This run uses the IHP SG13G2 PDK with a modified .lib file. The gates' delay, capacitance and power values were changed, so the results differ from those of the original IHP SG13G2. The other PDK files (.lef, .gds, wire RC) are unchanged.

File: config.mk
export PLATFORM = ihp-sg13g2
export DESIGN_NAME = router_out_arbiter
export DESIGN_NICKNAME = d
export VERILOG_FILES = /design/src/rtl/router_out_arbiter.sv
export SDC_FILE = /design/constraint.sdc
export NUM_CORES = 1
export LEC_CHECK = 0
export BUFFER_PORTS_ARGS = -buffer_cell sg13g2_buf_2
export CORE_MARGIN = 35
export CORE_UTILIZATION = 45
export CTS_CLUSTER_DIAMETER = 60
export CTS_CLUSTER_SIZE = 5
export DETAILED_ROUTE_END_ITERATION = 12
export LIB_FILES = /design/modified/sg13g2_stdcell_typ_1p20V_25C.lib
export PLACE_DENSITY = 0.77
export SLEW_MARGIN = 0
export SYNTH_ARGS = -nofsm -noshare
export SYNTH_HDL_FRONTEND = slang
export SYNTH_SLANG_ARGS = --single-unit
File: constraint.sdc
create_clock -name clk -period 2.3 [get_ports clk]
set_input_delay 0.345 -clock clk [delete_from_list [all_inputs] [get_ports clk]]
set_output_delay 0.345 -clock clk [all_outputs]
set_load 0.05 [all_outputs]
File: src/rtl/router_out_arbiter.sv
// ---------------------------------------------------------------------------
// router_out_arbiter
//
// Output-port arbiter for a wormhole router. Up to NPORT input ports compete
// for this output. A round-robin search picks one winner, which then holds
// the output until it has sent its tail flit. Flits only cross when the
// downstream buffer has room, which is tracked with a credit counter.
//
// Ports
//   clk         single clock, all state on the rising edge
//   RST_        asynchronous active-low reset; release is synchronised to clk
//   REQ         bit i: input port i has a head flit for this output
//   VALID       bit i: input port i presents a valid flit this cycle
//   TAIL        bit i: the flit presented by port i is the packet tail
//   CRED_RET    one downstream credit returned this cycle
//   GNT         one-hot grant (registered)
//   SEL         binary index of the granted port, for the crossbar mux
//               (registered; holds its last value while idle)
//   FIRE        a flit crosses to the output this cycle (combinational)
//   LOCKED      output held by a packet (registered)
//   CREDIT_CNT  available downstream credits (registered)
// ---------------------------------------------------------------------------
module router_out_arbiter #(
    parameter int NPORT   = 5,   // number of requesting input ports
    parameter int CREDITS = 4    // downstream buffer depth in flits, 1..7
) (
    input  logic             clk,
    input  logic             RST_,
    input  logic [NPORT-1:0] REQ,
    input  logic [NPORT-1:0] VALID,
    input  logic [NPORT-1:0] TAIL,
    input  logic             CRED_RET,
    output logic [NPORT-1:0] GNT,
    output logic [2:0]       SEL,
    output logic             FIRE,
    output logic             LOCKED,
    output logic [2:0]       CREDIT_CNT
);

    localparam logic [2:0] CRED_MAX  = 3'(CREDITS);
    // After reset the pointer sits on the last port so port 0 wins first.
    localparam logic [2:0] PTR_RESET = 3'(NPORT - 1);

    typedef enum logic {
        IDLE = 1'b0,
        LOCK = 1'b1
    } state_t;

    state_t           state_q, state_d;
    logic [NPORT-1:0] gnt_q, gnt_d;
    logic [2:0]       sel_q, sel_d;
    logic [2:0]       ptr_q, ptr_d;
    logic [2:0]       credit_q, credit_d;
    logic             run_q;

    logic             win_found;
    logic [2:0]       win_idx;
    logic [2:0]       cand;
    logic             fire;

    // -----------------------------------------------------------------------
    // Reset release. run_q is cleared asynchronously with everything else
    // but only rises on the first clock edge after RST_ goes high. Arbitration
    // is blocked until then, so the earliest grant lands on the second edge
    // and no grant can race the reset release.
    // -----------------------------------------------------------------------
    // NOTE: every register here uses non-blocking assignment so that all
    // flops sample their inputs at the same instant of the clock edge.
    always_ff @(posedge clk or negedge RST_) begin
        if (!RST_) begin
            run_q <= 1'b0;
        end else begin
            run_q <= 1'b1;
        end
    end

    // -----------------------------------------------------------------------
    // Round-robin winner: first set REQ bit searched cyclically starting at
    // (ptr + 1) mod NPORT. Because ptr is loaded with the last winner, that
    // port drops to the lowest priority for the next search.
    // -----------------------------------------------------------------------
    // NOTE: every signal driven in an always_comb gets a default first, so no
    // path through the block leaves it unassigned and no latch is inferred.
    always_comb begin
        win_found = 1'b0;
        win_idx   = '0;
        cand      = '0;
        for (int i = 0; i < NPORT; i++) begin
            cand = 3'((int'(ptr_q) + 1 + i) % NPORT);
            if (!win_found && REQ[cand]) begin
                win_found = 1'b1;
                win_idx   = cand;
            end
        end
    end

    // -----------------------------------------------------------------------
    // FSM next-state and outputs.
    //   IDLE: grant the round-robin winner if a credit is available.
    //   LOCK: forward flits of the granted port only; leave on the tail.
    // Leaving LOCK always passes through one IDLE cycle, so two grants never
    // occur on back-to-back edges.
    // -----------------------------------------------------------------------
    always_comb begin
        state_d = state_q;
        gnt_d   = gnt_q;
        sel_d   = sel_q;
        ptr_d   = ptr_q;
        fire    = 1'b0;

        unique case (state_q)
            IDLE: begin
                if (run_q && win_found && (credit_q != 3'd0)) begin
                    state_d        = LOCK;
                    gnt_d          = '0;
                    gnt_d[win_idx] = 1'b1;
                    sel_d          = win_idx;
                end
            end

            LOCK: begin
                // A credit returned in this same cycle only counts from the
                // next cycle on, so FIRE looks at the registered count.
                fire = VALID[sel_q] && (credit_q != 3'd0);
                // REQ of the granted port is not consulted here: the packet
                // keeps the output until its tail even if REQ drops.
                if (fire && TAIL[sel_q]) begin
                    state_d = IDLE;
                    gnt_d   = '0;
                    ptr_d   = sel_q;
                end
            end

            default: begin
                state_d = IDLE;
                gnt_d   = '0;
            end
        endcase
    end

    // -----------------------------------------------------------------------
    // Credit counter. FIRE consumes one, CRED_RET returns one; both together
    // cancel. A return while already full is dropped. FIRE is only possible
    // with a non-zero count, so the decrement cannot underflow.
    // -----------------------------------------------------------------------
    always_comb begin
        credit_d = credit_q;
        unique case ({fire, CRED_RET})
            2'b10: credit_d = credit_q - 3'd1;
            2'b01: begin
                if (credit_q != CRED_MAX) begin
                    credit_d = credit_q + 3'd1;
                end
            end
            default: credit_d = credit_q;
        endcase
    end

    // -----------------------------------------------------------------------
    // State registers. Reset drops any packet in flight immediately; since
    // FIRE is decoded from the LOCK state it goes low with the reset too.
    // -----------------------------------------------------------------------
    always_ff @(posedge clk or negedge RST_) begin
        if (!RST_) begin
            state_q  <= IDLE;
            gnt_q    <= '0;
            sel_q    <= '0;
            ptr_q    <= PTR_RESET;
            credit_q <= CRED_MAX;
        end else begin
            state_q  <= state_d;
            gnt_q    <= gnt_d;
            sel_q    <= sel_d;
            ptr_q    <= ptr_d;
            credit_q <= credit_d;
        end
    end

    assign GNT        = gnt_q;
    assign SEL        = sel_q;
    assign FIRE       = fire;
    assign LOCKED     = (state_q == LOCK);
    assign CREDIT_CNT = credit_q;

endmodule

File: ihp-sg13g2_excerpts/config.mk
# Excerpt of ihp-sg13g2/config.mk
# The design's config.mk overrides what is set with ?=.
export DONT_USE_CELLS += \
sg13g2_lgcp_1 \
sg13g2_sighold \
sg13g2_slgcp_1 \
sg13g2_dfrbp_2
export IO_PLACER_V ?= Metal2
export IO_PLACER_H ?= Metal3
export CORE_MARGIN ?= 17.5
export PLACE_DENSITY ?= 0.65
export MIN_ROUTING_LAYER    ?= Metal2
export MAX_ROUTING_LAYER    ?= Metal5
File: ihp-sg13g2_excerpts/tech.lef
# Excerpt of ihp-sg13g2/lef/sg13g2_tech.lef
LAYER Metal2
  TYPE ROUTING ;
  DIRECTION VERTICAL ;
  PITCH 0.48 ;
  WIDTH 0.20 ;
END Metal2
LAYER Metal3
  TYPE ROUTING ;
  DIRECTION HORIZONTAL ;
  PITCH 0.42 ;
  WIDTH 0.20 ;
END Metal3
LAYER Metal4
  TYPE ROUTING ;
  DIRECTION VERTICAL ;
  PITCH 0.48 ;
  WIDTH 0.20 ;
END Metal4
LAYER Metal5
  TYPE ROUTING ;
  DIRECTION HORIZONTAL ;
  PITCH 0.42 ;
  WIDTH 0.20 ;
END Metal5
# Excerpt of ihp-sg13g2/lef/sg13g2_stdcell.lef
SITE CoreSite
  CLASS CORE ;
  SIZE 0.48 BY 3.78 ;
END CoreSite
File: ihp-sg13g2_excerpts/setRC.tcl
# Excerpt of ihp-sg13g2/setRC.tcl
# Resistance in kohm and capacitance in pF, per um of wire. Final timing uses extracted values instead.
set_layer_rc -layer Metal2 -resistance 2.53519E-03 -capacitance 1.69121E-04
set_layer_rc -layer Metal3 -resistance 1.54329E-03 -capacitance 1.82832E-04
set_layer_rc -layer Metal4 -resistance 6.31424E-04 -capacitance 1.66454E-04
set_layer_rc -layer Metal5 -resistance 6.84051E-04 -capacitance 8.57431E-05
set_wire_rc -signal -resistance 2.07259E-03 -capacitance 1.73072E-04
set_wire_rc -clock -resistance 2.48603E-03 -capacitance 1.44812E-04
File: ihp-sg13g2_excerpts/modified/cells.lib
/* modified .lib: these are not the original PDK's values */
/* Excerpt of the modified library that the flow read. Cells: for some kinds of gate, the type with
   the most instances after synthesis (run 1). It also covers part of the worst setup path after
   layout (run 1). Delay tables are given for some arcs of that path, cut to the rows and columns
   near its slews and loads. Of an arc's conditions, only those that set its delay on the path are
   kept. Further tables are examples, with their first few index points only. Everything else is
   left out. */
/* /design/modified/sg13g2_stdcell_typ_1p20V_25C.lib (modified) */
library (sg13g2_stdcell_typ_1p20V_25C) {
  delay_model : table_lookup;
  capacitive_load_unit (1,pf);
  leakage_power_unit : "1pW";
  time_unit : "1ns";
  voltage_unit : "1V";
  input_threshold_pct_fall : 50;
  input_threshold_pct_rise : 50;
  nom_voltage : 1.2;
  output_threshold_pct_fall : 50;
  output_threshold_pct_rise : 50;
  slew_lower_threshold_pct_fall : 20;
  slew_lower_threshold_pct_rise : 20;
  slew_upper_threshold_pct_fall : 80;
  slew_upper_threshold_pct_rise : 80;
  power_lut_template (POWER_7x7ds1) {
    variable_1 : input_transition_time;
    variable_2 : total_output_net_capacitance;
  }
  lu_table_template (TIMING_DELAY_7x7ds1) {
    variable_1 : input_net_transition;
    variable_2 : total_output_net_capacitance;
  }
  power_lut_template (passive_POWER_7x1ds1) {
    variable_1 : input_transition_time;
  }
  cell (sg13g2_a21o_1) {
    area : 12.7008;
    pin (X) {
      direction : "output";
      function : "((A1*A2)+B1)";
      timing () {
        related_pin : "A2";
        timing_sense : positive_unate;
        timing_type : combinational;
        when : "!B1";
        cell_rise (TIMING_DELAY_7x7ds1) {
          index_1 ("0.174, 0.3294");
          index_2 ("0.001, 0.0234");
          values ( \
            "0.136484, 0.205706", \
            "0.171619, 0.242732" \
          );
        }
      }
    }
    pin (A1) {
      direction : "input";
      capacitance : 0.00190231;
    }
    pin (A2) {
      direction : "input";
      capacitance : 0.00196514;
    }
    pin (B1) {
      direction : "input";
      capacitance : 0.00184214;
    }
  }
  cell (sg13g2_a21oi_1) {
    area : 9.072;
    cell_leakage_power : 83.5682;
    pin (Y) {
      direction : "output";
      function : "!((A1*A2)+B1)";
    }
    pin (A1) {
      direction : "input";
      capacitance : 0.00210974;
    }
    pin (A2) {
      direction : "input";
      capacitance : 0.00213464;
    }
    pin (B1) {
      direction : "input";
      capacitance : 0.0020148;
    }
  }
  cell (sg13g2_and2_1) {
    area : 9.072;
    cell_leakage_power : 104.584;
    pin (X) {
      direction : "output";
      function : "(A*B)";
      timing () {
        related_pin : "B";
        timing_sense : positive_unate;
        timing_type : combinational;
        cell_fall (TIMING_DELAY_7x7ds1) {
          index_1 ("0.0186, 0.0966, 0.174");
          index_2 ("0.001, 0.0234");
          values ( \
            "0.0700471, 0.13448", \
            "0.110997, 0.176719", \
            "0.137783, 0.205042" \
          );
        }
      }
    }
    pin (A) {
      direction : "input";
      capacitance : 0.00231373;
    }
    pin (B) {
      direction : "input";
      capacitance : 0.00230787;
    }
  }
  cell (sg13g2_buf_1) {
    area : 7.2576;
    cell_leakage_power : 121.349;
    pin (X) {
      direction : "output";
      function : "A";
      timing () {
        related_pin : "A";
        timing_sense : positive_unate;
        timing_type : combinational;
        cell_fall (TIMING_DELAY_7x7ds1) {
          index_1 ("0.0966, 0.174");
          index_2 ("0.0234, 0.039");
          values ( \
            "0.129344, 0.161147", \
            "0.148752, 0.180655" \
          );
        }
      }
    }
    pin (A) {
      direction : "input";
      capacitance : 0.00224076;
    }
  }
  cell (sg13g2_dfrbpq_1) {
    area : 48.9888;
    cell_leakage_power : 484.99;
    pin (Q) {
      direction : "output";
      function : "IQ";
      timing () {
        related_pin : "CLK";
        timing_sense : non_unate;
        timing_type : rising_edge;
        cell_fall (TIMING_DELAY_7x7ds1) {
          index_1 ("0.0186, 0.0966, 0.174");
          index_2 ("0.001, 0.0234, 0.039");
          values ( \
            "0.151199, 0.204936, 0.238856", \
            "0.188056, 0.241916, 0.275971", \
            "0.212833, 0.266665, 0.300683" \
          );
        }
      }
    }
    pin (CLK) {
      direction : "input";
      capacitance : 0.00243732;
      internal_power () {
        rise_power (passive_POWER_7x1ds1) {
          index_1 ("0.0186, 0.0966");
          values ( \
            "0.019111, 0.0184427" \
          );
        }
      }
    }
    pin (D) {
      direction : "input";
      capacitance : 0.00124927;
    }
    pin (RESET_B) {
      direction : "input";
      capacitance : 0.00447626;
    }
    ff (IQ,IQN) {
      clear : "RESET_B'";
      clocked_on : "CLK";
      next_state : "D";
    }
  }
  cell (sg13g2_inv_1) {
    area : 5.4432;
    cell_leakage_power : 73.7137;
    pin (Y) {
      direction : "output";
      function : "!(A)";
      timing () {
        related_pin : "A";
        timing_sense : negative_unate;
        timing_type : combinational;
        cell_rise (TIMING_DELAY_7x7ds1) {
          index_1 ("0.0186, 0.0966");
          index_2 ("0.001, 0.0234");
          values ( \
            "0.0226212, 0.0933866", \
            "0.0438167, 0.140117" \
          );
        }
      }
    }
    pin (A) {
      direction : "input";
      capacitance : 0.00212191;
    }
  }
  cell (sg13g2_mux2_1) {
    area : 18.144;
    cell_leakage_power : 295.607;
    pin (X) {
      direction : "output";
      function : "(!S*A0)+(S*A1)";
      timing () {
        related_pin : "A0";
        timing_sense : positive_unate;
        timing_type : combinational;
        cell_rise (TIMING_DELAY_7x7ds1) {
          index_1 ("0.0186, 0.0966, 0.174");
          index_2 ("0.001, 0.0234");
          values ( \
            "0.0715415, 0.135491", \
            "0.103701, 0.167952", \
            "0.125585, 0.190644" \
          );
        }
      }
      internal_power () {
        related_pin : "S";
        rise_power (POWER_7x7ds1) {
          index_1 ("0.0186, 0.0966");
          index_2 ("0.001, 0.0234");
          values ( \
            "0.00889523, 0.00926822", \
            "0.00880572, 0.0091598" \
          );
        }
      }
    }
    pin (A0) {
      direction : "input";
      capacitance : 0.00225225;
    }
    pin (A1) {
      direction : "input";
      capacitance : 0.00233653;
    }
    pin (S) {
      direction : "input";
      capacitance : 0.00409075;
    }
  }
  cell (sg13g2_nand2_1) {
    area : 7.2576;
    cell_leakage_power : 56.0595;
    pin (Y) {
      direction : "output";
      function : "!(A*B)";
    }
    pin (A) {
      direction : "input";
      capacitance : 0.00256848;
    }
    pin (B) {
      direction : "input";
      capacitance : 0.00265053;
    }
  }
  cell (sg13g2_nand4_1) {
    area : 10.8864;
    pin (Y) {
      direction : "output";
      function : "!(A*B*C*D)";
      timing () {
        related_pin : "C";
        timing_sense : negative_unate;
        timing_type : combinational;
        cell_fall (TIMING_DELAY_7x7ds1) {
          index_1 ("0.0186, 0.0966");
          index_2 ("0.001, 0.0234");
          values ( \
            "0.0609761, 0.197978", \
            "0.0807268, 0.221069" \
          );
        }
      }
    }
    pin (A) {
      direction : "input";
      capacitance : 0.00255522;
    }
    pin (B) {
      direction : "input";
      capacitance : 0.0026792;
    }
    pin (C) {
      direction : "input";
      capacitance : 0.00269587;
    }
    pin (D) {
      direction : "input";
      capacitance : 0.00266941;
    }
  }
  cell (sg13g2_nor2_1) {
    area : 7.2576;
    cell_leakage_power : 69.6557;
    pin (Y) {
      direction : "output";
      function : "!(A+B)";
      timing () {
        related_pin : "A";
        timing_sense : negative_unate;
        timing_type : combinational;
        cell_rise (TIMING_DELAY_7x7ds1) {
          index_1 ("0.0186, 0.0966, 0.174");
          index_2 ("0.001, 0.0234");
          values ( \
            "0.0331388, 0.136604", \
            "0.0518324, 0.161192", \
            "0.0619897, 0.182645" \
          );
        }
      }
    }
    pin (A) {
      direction : "input";
      capacitance : 0.00316231;
    }
    pin (B) {
      direction : "input";
      capacitance : 0.00303582;
    }
  }
  cell (sg13g2_o21ai_1) {
    area : 9.072;
    cell_leakage_power : 83.5824;
    pin (Y) {
      direction : "output";
      function : "!((A1+A2)*B1)";
      timing () {
        related_pin : "A1";
        timing_sense : negative_unate;
        timing_type : combinational;
        cell_rise (TIMING_DELAY_7x7ds1) {
          index_1 ("0.0186, 0.0966");
          index_2 ("0.001, 0.0234");
          values ( \
            "0.0487943, 0.163248", \
            "0.0696043, 0.186903" \
          );
        }
      }
      internal_power () {
        related_pin : "B1";
        rise_power (POWER_7x7ds1) {
          index_1 ("0.0186, 0.0966, 0.174");
          index_2 ("0.001, 0.0234");
          values ( \
            "0.00201958, 0.00263202", \
            "0.00183669, 0.00235055", \
            "0.00201351, 0.00217805" \
          );
        }
      }
    }
    pin (A1) {
      direction : "input";
      capacitance : 0.00330412;
    }
    pin (A2) {
      direction : "input";
      capacitance : 0.00327379;
    }
    pin (B1) {
      direction : "input";
      capacitance : 0.00314544;
    }
  }
  cell (sg13g2_or2_1) {
    area : 9.072;
    cell_leakage_power : 132.129;
    pin (X) {
      direction : "output";
      function : "(A+B)";
    }
    pin (A) {
      direction : "input";
      capacitance : 0.00266625;
    }
    pin (B) {
      direction : "input";
      capacitance : 0.00248089;
    }
  }
  cell (sg13g2_or3_1) {
    area : 12.7008;
    pin (X) {
      direction : "output";
      function : "(A+B+C)";
      timing () {
        related_pin : "A";
        timing_sense : positive_unate;
        timing_type : combinational;
        cell_rise (TIMING_DELAY_7x7ds1) {
          index_1 ("0.3294, 0.6408, 1.263");
          index_2 ("0.001, 0.0234");
          values ( \
            "0.212336, 0.299809", \
            "0.282761, 0.378323", \
            "0.37688, 0.488722" \
          );
        }
      }
    }
    pin (A) {
      direction : "input";
      capacitance : 0.00280177;
    }
    pin (B) {
      direction : "input";
      capacitance : 0.00272984;
    }
    pin (C) {
      direction : "input";
      capacitance : 0.00259533;
    }
  }
  cell (sg13g2_tiehi) {
    area : 7.2576;
    cell_leakage_power : 40.6463;
    pin (L_HI) {
      direction : "output";
      function : "1";
    }
  }
  cell (sg13g2_xnor2_1) {
    area : 14.5152;
    cell_leakage_power : 159.709;
    pin (Y) {
      direction : "output";
      function : "!(A^B)";
      timing () {
        related_pin : "A";
        timing_sense : non_unate;
        timing_type : combinational;
        cell_rise (TIMING_DELAY_7x7ds1) {
          index_1 ("0.0186, 0.0966");
          index_2 ("0.001, 0.0234");
          values ( \
            "0.0500444, 0.171502", \
            "0.0753828, 0.201096" \
          );
        }
      }
    }
    pin (A) {
      direction : "input";
      capacitance : 0.004385;
    }
    pin (B) {
      direction : "input";
      capacitance : 0.00396888;
    }
  }
}
The following results are with the modified .lib, not the original.
Use of the excerpt's cells after synthesis (run 1)

Instances and area:

| cell                          | count | total area (µm²) |
|---|---|---|
| o21ai_1                       | 23    | 208.7 |
| dfrbpq_1                      | 16    | 783.8 |
| a21oi_1                       | 13    | 117.9 |
| nand2_1                       | 11    | 79.8 |
| nor2_1                        | 11    | 79.8 |
| mux2_1                        | 10    | 181.4 |
| inv_1                         | 9     | 49.0 |
| a21o_1                        | 7     | 88.9 |
| or2_1                         | 6     | 54.4 |
| and2_1                        | 5     | 45.4 |
| buf_1                         | 5     | 36.3 |
| or3_1                         | 3     | 38.1 |
| xnor2_1                       | 2     | 29.0 |
| nand4_1                       | 2     | 21.8 |
| tiehi                         | 1     | 7.3 |
| types not in the excerpt (15) | 60    | 731.0 |
| total                         | 184   | 2552.6 |

Cell delays on the worst setup path of the routed design (run 1)

Extracted parasitics: loads include the wires, and delays are computed at the effective capacitance, not at the whole load.

Path type: reg-to-reg
Launch clock arrival: 0.1590 ns

Arc by arc:

| cell     | timing arc | edges        | wire delay to the input (ns) | input transition (ns) | fanout | load (pF) | arc delay (ns) |
|---|---|---|---|---|---|---|---|
| dfrbpq_1 | CLK to Q   | rise to fall | 0.0000                       | 0.0291                | 7      | 0.0313    | 0.2267 |
| buf_1    | A to X     | fall to fall | 0.0007                       | 0.0994                | 6      | 0.0252    | 0.1336 |
| and2_1   | B to X     | fall to fall | 0.0002                       | 0.0769                | 4      | 0.0163    | 0.1453 |
| a221oi_1 | A2 to Y    | fall to rise | 0.0002                       | 0.0687                | 8      | 0.0366    | 0.4360 |
| or3_1    | A to X     | rise to rise | 0.0007                       | 0.4841                | 1      | 0.0040    | 0.2596 |
| nand4_1  | C to Y     | rise to fall | 0.0000                       | 0.0508                | 1      | 0.0048    | 0.0925 |
| a221oi_1 | B1 to Y    | fall to rise | 0.0000                       | 0.0727                | 5      | 0.0206    | 0.2794 |
| a21o_1   | A2 to X    | rise to rise | 0.0002                       | 0.2991                | 1      | 0.0037    | 0.1733 |

Data arrival time: 1.9075 ns
Data required time: 2.3486 ns
Path slack: 0.4411 ns

The following results are with the modified .lib, not the original.
==> results of run 1 <==
==> cell families (layout without fill, tap and decap cells) <==
logic type,Yosys count,in the layout
and+or+nand+nor,78,78
other,1,1
muxes,13,13
buffers and inverters,21,58
DFF,16,16
AOI/OAI and AO/OA,51,51
xor gates and xnor gates,4,4
==> tightest hold or removal path, delay by kind of cell, from the launching register on <==
kind,cells,cell delay [ns]
AND/OR/NAND/NOR,2,0.07
flip-flops,1,0.17
==> sequential cells by signal, summed over array words and instances (netlist names) <==
name / cells
ptr_q: 3
run_q: 1
CREDIT_CNT: 3
GNT: 5
SEL: 3
LOCKED: 1
==> worst max-delay path by stage <==
stage                        start      to  depth (start not counted)
final                     ptr_q[0]  GNT[2]                          7
after CTS                 ptr_q[0]  GNT[2]                          7
after detailed placement    REQ[1]  GNT[0]                          7
after floorplan             REQ[3]  GNT[0]                          9
after global routing      ptr_q[0]  GNT[0]                          7
after global placement      REQ[2]  GNT[0]                          8
==> cell type report <==
cell class              count  area share [%]
multi-input cells         146            55.2
flip-flops and latches     16            27.3
repair buffers             44            13.0
clock buffers               5            2.53
inverters                   9            1.70
tie cells                   1           0.253
==> synth_stat cells (3+ instances only) <==
cell	instances
o21ai_1	23
dfrbpq_1	16
a21oi_1	13
nand2_1	11
nor2_1	11
mux2_1	10
inv_1	9
nor3_1	9
nor2b_1	8
a21o_1	7
nand2b_1	7
a22oi_1	6
or2_1	6
and2_1	5
buf_1	5
nor4_1	5
buf_2	4
and3_1	3
mux4_1	3
nand3_1	3
nand3b_1	3
or3_1	3
==> layer usage <==
metal / share of wire (%) / GRT usage, % / up-vias / wire (µm)
Metal5: 0.39 / 0 / - / 21
Metal3: 37 / 4.53 / 36 / 1970
Metal2: 61 / 9.43 / 645 / 3280
Metal1: - / - / 749 / -
Metal4: 2.2 / 0 / 2 / 121
==> power groups by stage <==
stage	clock network, mW	logic, mW	registers, mW
2_1_floorplan	0	0.789	1.12
4_1_cts	0.171	1.10	1.02
6_report	0.168	1.11	1.01
5_1_grt	0.180	1.19	1.03
3_5_place_dp	0	1.10	1.02
3_3_place_gp	0	1.10	1.02
==> per-stage QoR <==
step	hold slack (ns)	worst slack, ns	power, mW	utilization [%]
floorplan	0.274	0.890	1.90	-
global placement	0.256	0.523	2.12	52.1
detailed placement	0.260	0.456	2.12	52.1
CTS	0.272	0.464	2.29	53.4
global route	0.282	0.356	2.40	53.4
finish	0.265	0.441	2.29	53.4
==> summary.txt, run 1 <==
Outcome
  • Status: completed

Worst setup path
  • CP startpoint kind: flop
  • Setup CP Type: reg2reg
  • Crit end category: flop
  • Cell chain of the critical path: buf_1, and2_1, a221oi_1, or3_1, nand4_1, a221oi_1, a21o_1
  • Critical path's most frequent cell: a221oi_1
  • R2r startpoint: ptr_q[0]
  • WP data arrival: 1.91 ns
  • Critical path required time: approximately 2.4 ns
  • Crit-path leading delay family: compound AO/OA/AOI/OAI gates
  • Crit path buffers/inverters: 1
  • FF-to-FF path depth: 7
  • RR Endpoint: GNT[2]
  • R2R Setup Slk: ~0.44 ns
  • Critical path's slowest cell: a221oi_1
  • CP max FO: 8
  • Max incr delay on CP: 0.44 ns

Clock network
  • Post_cts resized: 0
  • Num CTS Buffers: 5
  • H-tree depth: 2
  • Hold-fix buffers, CTS: 0
  • Post-CTS Setup Bufs: 0
  • CTS tree: built
  • Clock slew at reported path FFs: approximately 0.030 ns
  • CTS Root Cell: buf_4
  • Clock sink count: 16
  • CTS Buffer Depth: 2
  • Clock latency on the worst-skew pair: 0.16 ns

Timing
  • Fmax: 538 MHz
  • Relative slew slack: between 80% and 90%
  • Clock skew: 0.00318 ns
  • Final worst-path cycle share: between 80% and 90%
  • Count of pins over their slew limit: 0
  • Max-fanout violation count: 0
  • Final setup viols: 0
  • Final Critical Period: 1.86 ns
  • Final Hold Fails: 0
  • RSZ-0062 raised after global routing: no
  • Slew @ Worst Pin: approximately 0.48 ns
  • Setup TNS: 0 ns

Layout
  • Multi-input logic area: about 1600 µm²
  • Final instance area: about 2900 µm²
  • Filler cells: between 300 and 400
  • Final Non-Filler Cells: approximately 220
  • Syn-to-layout area delta: 12.6%
  • Register area: ~780 µm²
  • Commonest non-fill, non-tap cell in the layout: buf_2
  • Commonest cells after routing, fill and taps aside: buf_2, o21ai_1, dfrbpq_1, buf_1, a21oi_1
  • Final nets: 241
  • ANT cells: 0
  • Ratio of cells with drive above 1 in the final layout: between 15 and 20%

Die
  • Die height: between 100 and 150 µm
  • # Taps: 0
  • Core area: 5380 µm²
  • Top-level I/O count: 31
  • Die X-Extent: between 100 and 150 µm
  • Die area: ~21000 µm²
  • Placement row count: 19
  • Initial Util: around 47%

Drt
  • Wire per inst: approximately 24 µm
  • Vias per inst: between 6 and 7
  • Vias after detailed routing: 1432
  • DRT Pass-1 Iters: 4
  • Final ANT Viol Nets: 0
  • # DRC: 0
  • 1st-iter DRT viols: 97
  • Total Routed Length: approximately 5400 µm

Flow run
  • Max Cap Viol: 0

Placement
  • Inst Count DP: ~220
  • Global placement routability congestion: about 0.47
  • Hpwl dp: approximately 4400 µm
  • Post-DP Area: approximately 2800 µm²
  • PortBufs: 30

GRT
  • First-pass GRT wire length: between 8000 and 9000 µm
  • Initial antenna violation count: 0
  • Global route overflow: 0
  • Number of global-route vias before repair: about 1400
  • Largest net degree at the start of global routing: 9
  • GRT Total Usage: under 10%

Pwr
  • Int Pwr: between 1.5 and 2 mW
  • Pleak: 128 nW
  • PwrDens: about 800 nW/µm²
  • Seq pwr share: between 40 and 50%
  • Comb pwr share: between 40% and 50%
  • Switch Pwr: around 0.72 mW
  • Clk network pwr share: 7.3%
  • Peak VDD IR: around 5900 µV
  • Net Sw Frac: between 30% and 40%

Synthesis
  • Largest family of logic cells by synthesized area: simple AND/OR/NAND/NOR gates
  • Mapped Avg Cell Area: about 14 µm²
  • Mapped Area: approximately 2600 µm²
  • Simple-gate portion of the synthesized area: around 28%
  • Synth unique cells: 30
  • Synth top area cells: dfrbpq_1, o21ai_1, mux2_1
  • Xor/xnor share of the synthesized area: ~2.3%
  • Synth top area share: 30.7%
  • Synth Instances: ~180
  • Ys Warns: 1
  • Compound-gate portion of the synthesized area: approximately a fifth
  • Register area share after synthesis: approximately 30%
  • Net Count, Synth: approximately 200
  • Most used DFF post-synth: dfrbpq_1
  • Post-synthesis mux area share: 11.6%
  • Post-synth top area cell: dfrbpq_1
  • Register bit total from synthesis: 16

Worst hold path
  • Min-delay src: GNT[4]
  • Hold path cells: 2
  • HP Class: reg2reg
  • Worst hold endpoint: GNT[4]
(Power assumes the default switching activity.)
==> inputs of run 2 (changes only) <==
Settings changed: PLACE_DENSITY 0.77 to 0.79.
Clock period 2.3 ns to 1.6 ns, I/O delays scaled along.
The following results are with the modified .lib, not the original.
==> summary.txt, run 2 (synthesis results as in run 1) <==
GRT
  • Largest net degree at the start of global routing: 9 (unchanged)
  • GRT Total Usage: 3.63% (was 3.36%)
  • Number of global-route vias before repair: 1459 (was 1361)
  • First-pass GRT wire length: 9010 µm (was 8360 µm)
  • Global route overflow: 0 (unchanged)
  • Initial antenna violation count: 0 (unchanged)

Worst setup path
  • Critical path required time: 1.65 ns (was 2.35 ns)
  • CP startpoint kind: flop (unchanged)
  • Crit path buffers/inverters: 3 (was 1)
  • R2r startpoint: ptr_q[1] (was ptr_q[0])
  • Setup CP Type: reg2reg (unchanged)
  • Cell chain of the critical path: buf_2, mux2_1, nor3_1, or2_1, o21ai_1, o21ai_1, buf_1, buf_1, nor2b_1, a21o_1 (was buf_1, and2_1, a221oi_1, or3_1, nand4_1, a221oi_1, a21o_1)
  • CP max FO: 8 (unchanged)
  • Crit path from: ptr_q[1] (was ptr_q[0])
  • Max incr delay on CP: 0.22 ns (was 0.44 ns)
  • Crit end category: flop (unchanged)
  • Critical path's slowest cell: dfrbpq_1 (was a221oi_1)
  • WP data arrival: 1.56 ns (was 1.91 ns)
  • Crit-path leading delay family: compound AO/OA/AOI/OAI gates (unchanged)

Die
  • Die height: 145 µm (unchanged)
  • # Taps: 0 (unchanged)
  • Top-level I/O count: 31 (unchanged)
  • Placement row count: 19 (unchanged)
  • Die X-Extent: 145 µm (unchanged)
  • Initial Util: 47.5% (unchanged)
  • Die area: 21100 µm² (unchanged)
  • Core area: 5380 µm² (unchanged)

Drt
  • Final ANT Viol Nets: 0 (unchanged)
  • 1st-iter DRT viols: 107 (was 97)
  • # DRC: 0 (unchanged)
  • Wire per inst: 24.9 µm (was 24.4 µm)
  • Vias after detailed routing: 1456 (was 1432)
  • DRT Pass-1 Iters: 4 (unchanged)
  • Detail Route Metal4 WL: 70 µm (was 121 µm)
  • Metal2 WL: 3420 µm (was 3280 µm)
  • WL Metal3: 2240 µm (was 1970 µm)
  • Total Routed Length: 5730 µm (was 5390 µm)
  • Vias per inst: 6.33 (was 6.48)

Clock network
  • Clock sink count: 16 (unchanged)
  • CTS tree: built (unchanged)
  • H-tree depth: 2 (unchanged)
  • Clock slew at reported path FFs: 0.03 ns (about the same)
  • Num CTS Buffers: 5 (unchanged)
  • Clock latency on the worst-skew pair: 0.16 ns (about the same)
  • CTS Buffer Depth: 2 (unchanged)
  • CTS Root Cell: buf_4 (unchanged)

Pwr
  • Peak VDD IR: 15500 µV (was 5890 µV)
  • PwrDens: 1150 nW/µm² (was 797 nW/µm²)
  • Clk network pwr share: 7.1% (was 7.3%)
  • Net Sw Frac: 31.6% (was 31.5%)
  • Comb pwr share: 49.9% (was 48.4%)
  • Switch Pwr: 1.08 mW (was 0.720 mW)
  • Seq pwr share: 43.0% (was 44.3%)
  • Int Pwr: 2.33 mW (was 1.57 mW)
  • Pleak: 123 nW (was 128 nW)

Layout
  • ANT cells: 0 (unchanged)
  • Ratio of cells with drive above 1 in the final layout: 18.7% (was 15.8%)
  • Max FFs per register: 5 (unchanged)
  • Final instance area: 2970 µm² (was 2870 µm²)
  • Final Non-Filler Cells: 230 (was 221)
  • Commonest cells after routing, fill and taps aside: buf_2, o21ai_1, buf_1, dfrbpq_1, a21oi_1 (was buf_2, o21ai_1, dfrbpq_1, buf_1, a21oi_1)
  • Syn-to-layout area delta: 16.3% (was 12.6%)
  • Finished Core Util: 55.2% (was 53.4%)
  • Filler cells: 323 (was 315)
  • Commonest non-fill, non-tap cell in the layout: buf_2 (unchanged)
  • Final nets: 250 (was 241)

Timing
  • Setup ws final: 0.0871 ns (was 0.441 ns)
  • Slew @ Worst Pin: 0.240 ns (was 0.484 ns)
  • Final Critical Period: 1.51 ns (was 1.86 ns)
  • Final setup viols: 0 (unchanged)
  • Final Hold Fails: 0 (unchanged)
  • Setup TNS: 0 ns (unchanged)
  • Relative slew slack: 90.4% (was 80.7%)
  • Fmax: 661 MHz (was 538 MHz)
  • Max-fanout violation count: 0 (unchanged)
  • Final worst-path cycle share: 94.6% (was 80.8%)
  • Count of pins over their slew limit: 0 (unchanged)
  • Clock skew: 0.00247 ns (was 0.00318 ns)

Flow run
  • Max Cap Viol: 0 (unchanged)

Placement
  • Pre-CTS WS: 0.0495 ns (was 0.456 ns)
  • Global placement routability congestion: 0.471 (was 0.472)
  • PortBufs: 30 (unchanged)
  • Inst Count DP: 223 (was 216)
  • Hpwl dp: 4720 µm (was 4440 µm)
  • Post-DP Area: 2860 µm² (was 2800 µm²)

Outcome
  • Status: completed (unchanged)

Worst hold path
  • HP Class: in2async (was reg2reg)
run 2: changes by cell type in the layout (fill, tap and decap cells not counted), sizes merged:
| cell | previous run | this run |
|---|---|---|
| buf | 49 | 58 |
run 2: final timing paths:
| check | endpoint | slack (ns) | depth (start not counted) |
|---|---|---|---|
| worst max-delay path | SEL[2] | 0.09 | 10 |
| worst min-delay path | CREDIT_CNT[1] | 0.26 | 1 |
| worst max register to register | SEL[2] | 0.09 | 10 |
| worst min register to register | GNT[4] | 0.27 | 2 |
| max in group asynchronous | SEL[2] | 1.07 | 2 |
| min in group clk | GNT[4] | 0.27 | 2 |
run 2: timing repair:
| item | CTS | global route |
|---|---|---|
| setup buffers | 0 | 2 |
| hold buffers | 0 | 0 |
| gates resized for setup | 0 | 6 |
| setup endpoints to repair | 0 | 8 |
run 2: final cells by class:
cell class	instances	area, µm²	share of cell area (%)
sequential	16	786	26.5
timing repair buffer	53	455	15.3
multi-input combinational	146	1600	53.9
inverter	9	49.0	1.65
clock buffer	5	72.6	2.44
tie	1	7.26	0.244
run 2: metrics by stage:
step / total power [mW] / hold slack [ns]
after floorplan: 2.74 / 0.274
after global placement: 3.10 / 0.260
after detailed placement: 3.12 / 0.267
final: 3.41 / 0.264
after CTS: 3.37 / 0.262
after global routing: 3.59 / 0.254
run 2: power groups by stage:
stage / registers, mW / clock network, mW / logic (mW)
2_1_floorplan: 1.60 / 0 / 1.13
3_3_place_gp: 1.47 / 0 / 1.64
3_5_place_dp: 1.47 / 0 / 1.65
4_1_cts: 1.46 / 0.246 / 1.66
5_1_grt: 1.48 / 0.267 / 1.84
6_report: 1.47 / 0.242 / 1.70
run 2: metal layers:
metal   part of all wire (%)  track usage [%]  vias to the layer above
Metal1                     -                -                      763
Metal2                    60             9.80                      674
Metal3                    39             5.20                       19
Metal4                   1.2                0                        0
Metal5                     0                0                        -
==> inputs of run 3 (changes only) <==
Settings changed: PLACE_DENSITY 0.79 to 0.77.
Clock period 1.6 ns to 1.5 ns, I/O delays scaled along.
The following results are with the modified .lib, not the original.
==> summary.txt, run 3 (synthesis results as in run 1) <==
Die
  • Initial Util: 47.5% (unchanged)
  • Core area: 5380 µm² (unchanged)
  • Top-level I/O count: 31 (unchanged)
  • Placement row count: 19 (unchanged)
  • # Taps: 0 (unchanged)
  • Die area: 21100 µm² (unchanged)
  • Die X-Extent: 145 µm (unchanged)
  • Die height: 145 µm (unchanged)

Timing
  • Setup ws final: 0.0510 ns (was 0.0871 ns)
  • Relative slew slack: 90.4% (about the same)
  • Final setup viols: 0 (unchanged)
  • Clock skew: 0.00287 ns (was 0.00247 ns)
  • Setup TNS: 0 ns (unchanged)
  • Fmax: 690 MHz (was 661 MHz)
  • Max-fanout violation count: 0 (unchanged)
  • Final Hold Fails: 0 (unchanged)
  • Slew @ Worst Pin: 0.241 ns (was 0.240 ns)
  • Count of pins over their slew limit: 0 (unchanged)
  • Final worst-path cycle share: 96.6% (was 94.6%)
  • Final Critical Period: 1.45 ns (was 1.51 ns)

Clock network
  • Clock slew at reported path FFs: 0.03 ns (about the same)
  • CTS Buffer Depth: 2 (unchanged)
  • H-tree depth: 2 (unchanged)
  • Clock latency on the worst-skew pair: 0.16 ns (about the same)
  • Clock sink count: 16 (unchanged)
  • Num CTS Buffers: 5 (unchanged)
  • Hold-fix buffers, CTS: 0 (unchanged)
  • CTS Root Cell: buf_4 (unchanged)
  • CTS tree: built (unchanged)

Worst setup path
  • WP data arrival: 1.50 ns (was 1.56 ns)
  • CP startpoint kind: flop (unchanged)
  • Max incr delay on CP: 0.26 ns (was 0.22 ns)
  • R2r startpoint: ptr_q[0] (was ptr_q[1])
  • Critical path's most frequent cell: a21oi_1
  • Setup CP Type: reg2reg (unchanged)
  • Critical path's slowest cell: dfrbpq_1 (unchanged)
  • Critical path required time: 1.55 ns (was 1.65 ns)
  • Cell chain of the critical path: or2_1, a21oi_1, a221oi_1, buf_1, o21ai_1, or3_1, a21oi_1, a21o_1 (was buf_2, mux2_1, nor3_1, or2_1, o21ai_1, o21ai_1, buf_1, buf_1, nor2b_1, a21o_1)
  • FF-to-FF path depth: 8 (was 10)
  • Crit end category: flop (unchanged)
  • CP max FO: 8 (unchanged)
  • R2R Setup Slk: 0.05 ns (was 0.09 ns)
  • RR Endpoint: GNT[2] (was SEL[2])

Pwr
  • Peak VDD IR: 7570 µV (was 15500 µV)
  • Tot Pwr: 3.69 mW (was 3.41 mW)
  • Int Pwr: 2.53 mW (was 2.33 mW)
  • PwrDens: 1220 nW/µm² (was 1150 nW/µm²)
  • Net Sw Frac: 31.4% (was 31.6%)
  • Clk network pwr share: 6.9% (was 7.1%)
  • Comb pwr share: 50.7% (was 49.9%)
  • Switch Pwr: 1.16 mW (was 1.08 mW)
  • Seq pwr share: 42.3% (was 43.0%)
  • Pleak: 121 nW (was 123 nW)

Drt
  • # DRC: 0 (unchanged)
  • Detail Route Metal4 WL: 199 µm (was 70 µm)
  • Vias per inst: 6.34 (was 6.33)
  • Metal2 WL: 3500 µm (was 3420 µm)
  • Total Routed Length: 5830 µm (was 5730 µm)
  • Vias after detailed routing: 1497 (was 1456)
  • Wire per inst: 24.7 µm (was 24.9 µm)
  • WL Metal3: 2120 µm (was 2240 µm)
  • 1st-iter DRT viols: 128 (was 107)
  • Final ANT Viol Nets: 0 (unchanged)
  • DRT Pass-1 Iters: 4 (unchanged)

Layout
  • Syn-to-layout area delta: 18.4% (was 16.3%)
  • Commonest cells after routing, fill and taps aside: buf_2, o21ai_1, buf_1, dfrbpq_1, a21oi_1 (unchanged)
  • Max FFs per register: 5 (unchanged)
  • Final nets: 256 (was 250)
  • Ratio of cells with drive above 1 in the final layout: 19.5% (was 18.7%)
  • Commonest non-fill, non-tap cell in the layout: buf_2 (unchanged)
  • ANT cells: 0 (unchanged)
  • Filler cells: 325 (was 323)
  • Final Non-Filler Cells: 236 (was 230)

Outcome
  • Status: completed (unchanged)

Placement
  • Inst Count DP: 229 (was 223)
  • Pre-CTS WS: 0.0224 ns (was 0.0495 ns)
  • PortBufs: 30 (unchanged)
  • Global placement routability congestion: 0.473 (was 0.471)
  • Hpwl dp: 4680 µm (was 4720 µm)

GRT
  • GRT Total Usage: 3.54% (was 3.63%)
  • First-pass GRT wire length: 8750 µm (was 9010 µm)
  • Initial antenna violation count: 0 (unchanged)
  • Number of global-route vias before repair: 1441 (was 1459)
  • Largest net degree at the start of global routing: 9 (unchanged)
  • Global route overflow: 0 (unchanged)

Worst hold path
  • HP Class: in2async (unchanged)

Flow run
  • Max Cap Viol: 0 (unchanged)
==> run 3: cell types whose count changed in the layout (fill, tap and decap cells not counted), sizes merged <==
cell,delta
buf,+6
==> run 3: power groups by stage <==
stage / clock [mW] / combinational, mW / sequential, mW
2_1_floorplan: 0 / 1.21 / 1.71
3_3_place_gp: 0 / 1.79 / 1.57
3_5_place_dp: 0 / 1.80 / 1.57
4_1_cts: 0.265 / 1.81 / 1.56
5_1_grt: 0.281 / 2.01 / 1.58
6_report: 0.256 / 1.87 / 1.56
==> run 3: cell type report <==
cell class | instances | area, µm² | share of cell area [%]
Timing Repair Buffer | 59 | 512 | 16.9
Clock buffer | 5 | 72.6 | 2.40
Inverter | 9 | 50.8 | 1.68
Tie cell | 1 | 7.26 | 0.240
Multi-Input combinational cell | 146 | 1590 | 52.8
Sequential cell | 16 | 786 | 26.0
==> run 3: how the worst max path moves through the flow <==
stage / endpoint / slack [ns] / from
3_3_place_gp: GNT[2] / 0.02 / ptr_q[1]
6_report: GNT[2] / 0.05 / ptr_q[0]
3_5_place_dp: GNT[2] / 0.02 / ptr_q[1]
2_1_floorplan: GNT[0] / 0.15 / SEL[0]
5_1_grt: GNT[2] / -0.04 / ptr_q[2]
4_1_cts: GNT[0] / 0.006 / ptr_q[1]
==> run 3: worst max-delay path: cells and delay by family (launching register included) <==
family / cells / cell delay (ns)
and+or+nand+nor: 2 / 0.35
DFF: 1 / 0.26
buffers and inverters: 1 / 0.17
AOI/OAI and AO/OA: 5 / 0.55
==> run 3: stage by stage <==
step	util, %	cell area, µm²	hold WS (ns)
after floorplan	-	2550	0.274
after global placement	54.3	2920	0.257
after detailed placement	54.3	2920	0.254
after CTS	55.6	2990	0.264
after global routing	56.2	3020	0.260
final	56.2	3020	0.261
==> run 3: layer usage <==
layer   global-route usage [%]  share of wire [%]  vias up
Metal1                       -                  -      776
Metal2                    9.86                 60      664
Metal3                    4.86                 36       57
Metal4                       0                3.4        0
Metal5                       0                  0        -
==> run 3: timing repair <==
item,CTS,global route
setup buffers,0,2
setup endpoints to repair,0,8
resized for setup,0,7
